===== src/rtl/gpu_sched_pkg.sv =====
// Shared scheduler definitions: default geometry and common index/entry types
// for the warp issue path.
package gpu_sched_pkg;
  localparam int W_DEF  = 32;
  localparam int RW_DEF = 6;
  localparam int D_DEF  = 4;

  typedef logic [$clog2(W_DEF)-1:0] warp_idx_t;
  typedef logic [RW_DEF-1:0]        reg_idx_t;

  typedef struct packed {
    logic     valid;
    reg_idx_t rg;
  } sb_entry_t;
endpackage


===== src/rtl/warp_scoreboard_if.sv =====
// Scoreboard bus: instruction-buffer heads, arbiter grant, writeback strobe
// and the scoreboard's status outputs.
interface warp_scoreboard_if
  import gpu_sched_pkg::*;
#(
  parameter int W  = W_DEF,
  parameter int RW = RW_DEF
);
  localparam int WI = $clog2(W);

  logic [W-1:0]    ibuf_valid;
  logic [W*RW-1:0] ibuf_src0;
  logic [W*RW-1:0] ibuf_src1;
  logic [W*RW-1:0] ibuf_dst;
  logic [W-1:0]    ibuf_src0_vld;
  logic [W-1:0]    ibuf_src1_vld;
  logic [W-1:0]    ibuf_dst_vld;
  logic [W-1:0]    grant_mask;
  logic [WI-1:0]   grant_idx;
  logic            wb_valid;
  logic [WI-1:0]   wb_warp;
  logic [RW-1:0]   wb_reg;
  logic [W-1:0]    ready_mask;
  logic [W-1:0]    sb_full;
  logic            sb_idle;
  logic            err_sticky;

  modport master (
    output ibuf_valid, ibuf_src0, ibuf_src1, ibuf_dst,
    output ibuf_src0_vld, ibuf_src1_vld, ibuf_dst_vld,
    output grant_mask, grant_idx, wb_valid, wb_warp, wb_reg,
    input  ready_mask, sb_full, sb_idle, err_sticky
  );

  modport slave (
    input  ibuf_valid, ibuf_src0, ibuf_src1, ibuf_dst,
    input  ibuf_src0_vld, ibuf_src1_vld, ibuf_dst_vld,
    input  grant_mask, grant_idx, wb_valid, wb_warp, wb_reg,
    output ready_mask, sb_full, sb_idle, err_sticky
  );
endinterface


===== src/rtl/warp_sb_slice.sv =====
// One warp's pending-write entries: hazard comparators, lowest-free-slot
// allocation, writeback clear and full/busy status.
module warp_sb_slice #(
  parameter int RW = 6,
  parameter int D  = 4
) (
  input  logic          clk,
  input  logic          rst_n,
  input  logic [RW-1:0] src0,
  input  logic [RW-1:0] src1,
  input  logic [RW-1:0] dst,
  input  logic          src0_vld,
  input  logic          src1_vld,
  input  logic          dst_vld,
  input  logic          alloc_en,
  input  logic          clr_en,
  input  logic [RW-1:0] clr_reg,
  output logic          hazard,
  output logic          full,
  output logic          busy,
  output logic          clr_hit
);
  logic [D-1:0]  valid_reg;
  logic [D-1:0]  valid_next;
  logic [RW-1:0] rg_reg [D];
  logic [D-1:0]  hit_src0;
  logic [D-1:0]  hit_src1;
  logic [D-1:0]  hit_dst;
  logic [D-1:0]  clr_match;
  logic [D-1:0]  free_sel;

  generate
    for (genvar gi = 0; gi < D; gi++) begin : g_cmp
      assign hit_src0[gi]  = valid_reg[gi] && (rg_reg[gi] == src0);
      assign hit_src1[gi]  = valid_reg[gi] && (rg_reg[gi] == src1);
      assign hit_dst[gi]   = valid_reg[gi] && (rg_reg[gi] == dst);
      assign clr_match[gi] = valid_reg[gi] && (rg_reg[gi] == clr_reg);
    end
  endgenerate

  always_comb begin
    logic found;
    free_sel = '0;
    found    = 1'b0;
    for (int i = 0; i < D; i++) begin
      if (!valid_reg[i] && !found) begin
        free_sel[i] = 1'b1;
        found       = 1'b1;
      end
    end
  end

  // The clear only touches pre-edge valid entries, so a same-edge allocation
  // into a free slot always survives, even for an identical register.
  assign valid_next = (valid_reg & ~(clr_match & {D{clr_en}})) | (free_sel & {D{alloc_en}});

  always_ff @(posedge clk or negedge rst_n) begin
    if (!rst_n) valid_reg <= '0;
    else        valid_reg <= valid_next;
  end

  always_ff @(posedge clk) begin
    for (int i = 0; i < D; i++) begin
      if (alloc_en && free_sel[i]) rg_reg[i] <= dst;
    end
  end

  assign hazard  = (src0_vld && |hit_src0) || (src1_vld && |hit_src1) || (dst_vld && |hit_dst);
  assign full    = &valid_reg;
  assign busy    = |valid_reg;
  assign clr_hit = |clr_match;
endmodule


===== src/rtl/warp_scoreboard.sv =====
// Per-warp register scoreboard: decodes grants and writebacks, instantiates
// one slice per warp and forms the issue ready mask and error flag.
module warp_scoreboard
  import gpu_sched_pkg::*;
#(
  parameter int W  = W_DEF,
  parameter int RW = RW_DEF,
  parameter int D  = D_DEF
) (
  input logic               clk,
  input logic               rst_n,
  warp_scoreboard_if.slave  sb
);
  localparam int WI = $clog2(W);

  logic [W-1:0] hazard;
  logic [W-1:0] full;
  logic [W-1:0] busy;
  logic [W-1:0] clr_hit;
  logic [W-1:0] alloc_en;
  logic [W-1:0] clr_en;
  logic [W-1:0] grant_expect;
  logic         grant_any;
  logic         grant_ok;
  logic         grant_err;
  logic         wb_err;
  logic         err_reg;

  // A grant is honoured only when the mask is exactly the decoded index.
  assign grant_expect = W'(1) << sb.grant_idx;
  assign grant_any    = |sb.grant_mask;
  assign grant_ok     = grant_any && (sb.grant_mask == grant_expect);
  assign grant_err    = (grant_any && !grant_ok) || (grant_ok && full[sb.grant_idx]);
  assign wb_err       = sb.wb_valid && !clr_hit[sb.wb_warp];

  generate
    for (genvar gi = 0; gi < W; gi++) begin : g_warp
      assign alloc_en[gi] = grant_ok && sb.grant_mask[gi] && sb.ibuf_dst_vld[gi] && !full[gi];
      assign clr_en[gi]   = sb.wb_valid && (sb.wb_warp == WI'(gi));

      warp_sb_slice #(.RW(RW), .D(D)) u_slice (
        .clk      (clk),
        .rst_n    (rst_n),
        .src0     (sb.ibuf_src0[gi*RW +: RW]),
        .src1     (sb.ibuf_src1[gi*RW +: RW]),
        .dst      (sb.ibuf_dst[gi*RW +: RW]),
        .src0_vld (sb.ibuf_src0_vld[gi]),
        .src1_vld (sb.ibuf_src1_vld[gi]),
        .dst_vld  (sb.ibuf_dst_vld[gi]),
        .alloc_en (alloc_en[gi]),
        .clr_en   (clr_en[gi]),
        .clr_reg  (sb.wb_reg),
        .hazard   (hazard[gi]),
        .full     (full[gi]),
        .busy     (busy[gi]),
        .clr_hit  (clr_hit[gi])
      );
    end
  endgenerate

  always_ff @(posedge clk or negedge rst_n) begin
    if (!rst_n) err_reg <= 1'b0;
    else        err_reg <= err_reg | grant_err | wb_err;
  end

  // The grant term hides a warp during its own issue cycle.
  assign sb.ready_mask = sb.ibuf_valid & ~hazard & ~full & ~sb.grant_mask;
  assign sb.sb_full    = full;
  assign sb.sb_idle    = ~|busy;
  assign sb.err_sticky = err_reg;
endmodule

===== src/flat_wrapper.sv =====
// flat-port wrapper written by rule: the top's interface ports become plain ports
module warp_scoreboard_flat import gpu_sched_pkg::*;
#(
  parameter int W  = W_DEF,
  parameter int RW = RW_DEF,
  parameter int D  = D_DEF
)
  (clk, rst_n, sb_ibuf_valid, sb_ibuf_src0, sb_ibuf_src1, sb_ibuf_dst, sb_ibuf_src0_vld, sb_ibuf_src1_vld, sb_ibuf_dst_vld, sb_grant_mask, sb_grant_idx, sb_wb_valid, sb_wb_warp, sb_wb_reg, sb_ready_mask, sb_sb_full, sb_sb_idle, sb_err_sticky);
  warp_scoreboard_if #(.W(W), .RW(RW)) sb_i ();
  input logic clk;
  input logic rst_n;
  input wire logic [$bits(sb_i.ibuf_valid)-1:0] sb_ibuf_valid;
  input wire logic [$bits(sb_i.ibuf_src0)-1:0] sb_ibuf_src0;
  input wire logic [$bits(sb_i.ibuf_src1)-1:0] sb_ibuf_src1;
  input wire logic [$bits(sb_i.ibuf_dst)-1:0] sb_ibuf_dst;
  input wire logic [$bits(sb_i.ibuf_src0_vld)-1:0] sb_ibuf_src0_vld;
  input wire logic [$bits(sb_i.ibuf_src1_vld)-1:0] sb_ibuf_src1_vld;
  input wire logic [$bits(sb_i.ibuf_dst_vld)-1:0] sb_ibuf_dst_vld;
  input wire logic [$bits(sb_i.grant_mask)-1:0] sb_grant_mask;
  input wire logic [$bits(sb_i.grant_idx)-1:0] sb_grant_idx;
  input wire logic [$bits(sb_i.wb_valid)-1:0] sb_wb_valid;
  input wire logic [$bits(sb_i.wb_warp)-1:0] sb_wb_warp;
  input wire logic [$bits(sb_i.wb_reg)-1:0] sb_wb_reg;
  output wire logic [$bits(sb_i.ready_mask)-1:0] sb_ready_mask;
  output wire logic [$bits(sb_i.sb_full)-1:0] sb_sb_full;
  output wire logic [$bits(sb_i.sb_idle)-1:0] sb_sb_idle;
  output wire logic [$bits(sb_i.err_sticky)-1:0] sb_err_sticky;
  assign sb_i.ibuf_valid = sb_ibuf_valid;
  assign sb_i.ibuf_src0 = sb_ibuf_src0;
  assign sb_i.ibuf_src1 = sb_ibuf_src1;
  assign sb_i.ibuf_dst = sb_ibuf_dst;
  assign sb_i.ibuf_src0_vld = sb_ibuf_src0_vld;
  assign sb_i.ibuf_src1_vld = sb_ibuf_src1_vld;
  assign sb_i.ibuf_dst_vld = sb_ibuf_dst_vld;
  assign sb_i.grant_mask = sb_grant_mask;
  assign sb_i.grant_idx = sb_grant_idx;
  assign sb_i.wb_valid = sb_wb_valid;
  assign sb_i.wb_warp = sb_wb_warp;
  assign sb_i.wb_reg = sb_wb_reg;
  assign sb_ready_mask = sb_i.ready_mask;
  assign sb_sb_full = sb_i.sb_full;
  assign sb_sb_idle = sb_i.sb_idle;
  assign sb_err_sticky = sb_i.err_sticky;
  warp_scoreboard #(.W(W), .RW(RW), .D(D)) u_core (.clk(clk), .rst_n(rst_n), .sb(sb_i));
endmodule

===== config.mk =====
export PLATFORM = asap7
export DESIGN_NAME = warp_scoreboard_flat
export DESIGN_NICKNAME = d
export VERILOG_FILES = /design/src/rtl/gpu_sched_pkg.sv /design/src/rtl/warp_scoreboard_if.sv /design/src/rtl/warp_sb_slice.sv /design/src/rtl/warp_scoreboard.sv /design/src/flat_wrapper.sv
export SDC_FILE = /design/constraint.sdc
export NUM_CORES = 2
export LEC_CHECK = 0
export BUFFER_PORTS_ARGS = -buffer_cell BUFx3_ASAP7_75t_R
export CORE_UTILIZATION = 30
export CORNER = BC
export CTS_CLUSTER_SIZE = 14
export DETAILED_ROUTE_END_ITERATION = 10
export GPL_ROUTABILITY_DRIVEN = 1
export GPL_TIMING_DRIVEN = 0
export HOLD_SLACK_MARGIN = 15.0
export SETUP_SLACK_MARGIN = 5.0
export SLEW_MARGIN = 20
export SYNTH_ARGS = -nofsm -noshare
export SYNTH_HDL_FRONTEND = slang
export SYNTH_HIERARCHICAL = 1
export SYNTH_MINIMUM_KEEP_SIZE = 0
export SYNTH_SLANG_ARGS = --single-unit

===== constraint.sdc =====
# times in ps, capacitances in fF
create_clock -name clk -period 420 [get_ports clk]
set_input_delay 21 -clock clk [delete_from_list [all_inputs] [get_ports clk]]
set_output_delay 21 -clock clk [all_outputs]
set_load 1 [all_outputs]

==> run metrics <==
area share of the largest cell type after synthesis=0.387; CTS tree=built; DR DRC count=0; global-route wire length before repair=57700 um; IO Pins=821; outcome=completed; number of H-tree levels=3; Slew @ Worst Pin=about 220 ps; CP max stage cell=AND5x2; Worst Setup Start Kind=input port; Post-CTS Setup Repair Bufs=0; arrival time at the worst endpoint=468 ps; Yosys warnings=65; # nets final=12000; hpwl dp=29100 um; unrepaired setup endpoints after global routing=no; die height=64.7 um; GR Util All Layers=0.115; row cnt=232; Routed Antenna Nets=0; Setup violations, final=0; RePlAce Congestion=0.620; DR vias/cell=a little under 8; largest net degree at the start of global routing=40; most used cell, CP=BUFx2; clock latency on the worst-skew pair=about 98 ps; DR iter-0 viols=1777; post-synthesis register bit count=897; TritonCTS Sinks=897; grt ovf=0; setup TNS=0 ps; core footprint=3930 sq um; Worst-path clk slew=10 ps; max_cap viols=0; Most used DFF post-synth=DFFHQNx1; Max stage delay on crit path=45 ps; IO buf count=between 600 and 700; number of buffers created by CTS=78; max frequency=2580 MHz; Max rail drop VDD=4740 uV; area of placed instances=between 1000 and 1500 sq um; hold crit path type=input port to flip-flop; crit-path cells=BUFx3, BUFx6f, BUFx2, OR5x1, AO22x1, AO221x1, AOI21x1, AND5x2, BUFx6f, AND4x2, BUFx2, BUFx2, BUFx2, INVx1, OR5x1, BUFx3, NAND2x1, OA21x2, BUFx2; max-slew violations=0; final core utilization=0.372; Post-Route WL=42300 um; most common library cells after synthesis=XOR2x2, AND4x1, DFFHQNx1; fin area=1460 sq um; Vias=95100; critical path type=input port to flip-flop; Root Buffer=BUFx16f; DR pass1 iterations=6; Non-Filler Instances=~12000; Final Critical Period=~390 ps; Period Utilization, post-route=0.922; Routed WL per cell=3.51 um; Die X=64.7 um; fraction of layout cells with a size suffix above 1=0.595; clock buffer depth=4; top post-synthesis cells by area=XOR2x2, DFFHQNx1, AND4x1, NAND2x1, DFFASRHQNx1; synth unique cells=41; power per cell area=approximately 6500 nW/um^2; cell taking the most area after synthesis=XOR2x2; asr flop ratio synth=0.144; sequential-to-total area share from yosys stat=0.231; initial core utilization=0.301; post-synthesis cell count=8351; Placed Instances=9793; Synth-to-Final Area Change=23.6%; Max FO, Critical Path=10; synthesized area per cell=between 0.1 and 0.15 sq um; most frequent cell after synthesis=XOR2x2; LEAKAGE=between 1 and 1.5 uW; Final Skew=11.8 ps; Slew HR=0.319; crit end category=flip-flop; Hold Vio Cnt, Final=0; # diodes=0; max FFs per register=768; die area=roughly 4200 sq um; Required @ worst endpoint=~500 ps; Mapped Area=around 1200 sq um; vias in the first global route=86200
-- worst paths after layout --
path	start	endpoint	slack, ps	cells past startpoint
setup / recovery	sb_grant_idx[0]	u_core/g_warp[7].u_slice/rg_reg[3][2]	33	19
hold / removal	sb_wb_reg[2]	u_core/g_warp[7].u_slice/valid_reg[1]	21	5
setup reg to reg	u_core/g_warp[14].u_slice/valid_reg[0]	u_core/g_warp[14].u_slice/rg_reg[3][4]	98	15
hold reg to reg	u_core/g_warp[31].u_slice/valid_reg[3]	u_core/g_warp[31].u_slice/valid_reg[3]	52	2
max in group asynchronous	rst_n	u_core/g_warp[31].u_slice/valid_reg[2]	289	10
min in group asynchronous	rst_n	u_core/g_warp[15].u_slice/valid_reg[0]	39	9
-- stage by stage --
stage	hold slack, ps	setup slack (ps)	total power [uW]
2_1_floorplan	4.10	72.8	4590
3_3_place_gp	40.7	-214	5300
3_5_place_dp	34.0	-6.04	5210
4_1_cts	-70.0	23.7	9430
5_1_grt	15.5	26.1	9650
6_report	20.8	32.7	9450
-- power by group --
group          internal [uW]  total (uW)  leakage [uW]  switching [uW]
Sequential              3160        3170         0.112            12.3
Combinational           1400        2320          1.06             917
Clock                   2590        3960        0.0377            1370
Total                   7150        9450          1.21            2300
-- cell type report --
type                       instances  area (sq um)
inverter                         387          17.0
fill                           17100          2470
clock inverter                     3         0.365
buffer                           420          48.2
tap                              698          20.4
timing repair buffer            2757           216
sequential                       897           273
clock buffer                     124          37.2
multi-input combinational       6614           842
tie                              129          5.64
-- worst max-delay path: cells and delay by family --
kind | cells | cell delay [ps]
simple gates | 5 | 161
buf+inv | 10 | 176
compound gates | 4 | 78
-- logic make-up after synthesis --
kind of cell	after synthesis	share of synthesized area
flops	897	0.231
other cells	33	0.00122
xor+xnor	3079	0.421
buf+inv	807	0.0552
simple gates	2531	0.207
compound gates	1004	0.0845
-- cells in the final DEF (no fill, tap or decap), drive strengths merged --
cell,count
AOI21,6
OA21,456
DFFASRHQN,129
AO32,2
AND2,25
OR3,14
OR2,11
OA31,1
AND3,60
NAND2,633
OAI21,3
OA33,2
INV,390
AO222,32
OA211,19
NOR2,329
AO31,3
AND5,10
DFFHQN,768
AO22,7
TIEHI,129
OA22,1
OR5,52
OR4,252
AND4,1142
NOR3,1
AOI22,5
AO21,462
AO221,5
XOR2,3072
NAND3,2
XNOR2,7
BUF,3301
-- what timing repair did --
action | CTS | global route
hold endpoints to repair | 1026 | 110
hold buffers | 1987 | 122
gates resized for setup | 0 | 0
-- layer usage --
metal / vias to the layer above / track usage / wire, um
M5: 37 / 0.0386 / 2160
M1: 33900 / - / -
M4: 1132 / 0.0349 / 4640
M2: 53000 / 0.253 / 15300
M7: - / 0.00141 / 61
M3: 7056 / 0.232 / 20100
M6: 22 / 0.000541 / 26
(Power assumes the default switching activity.)
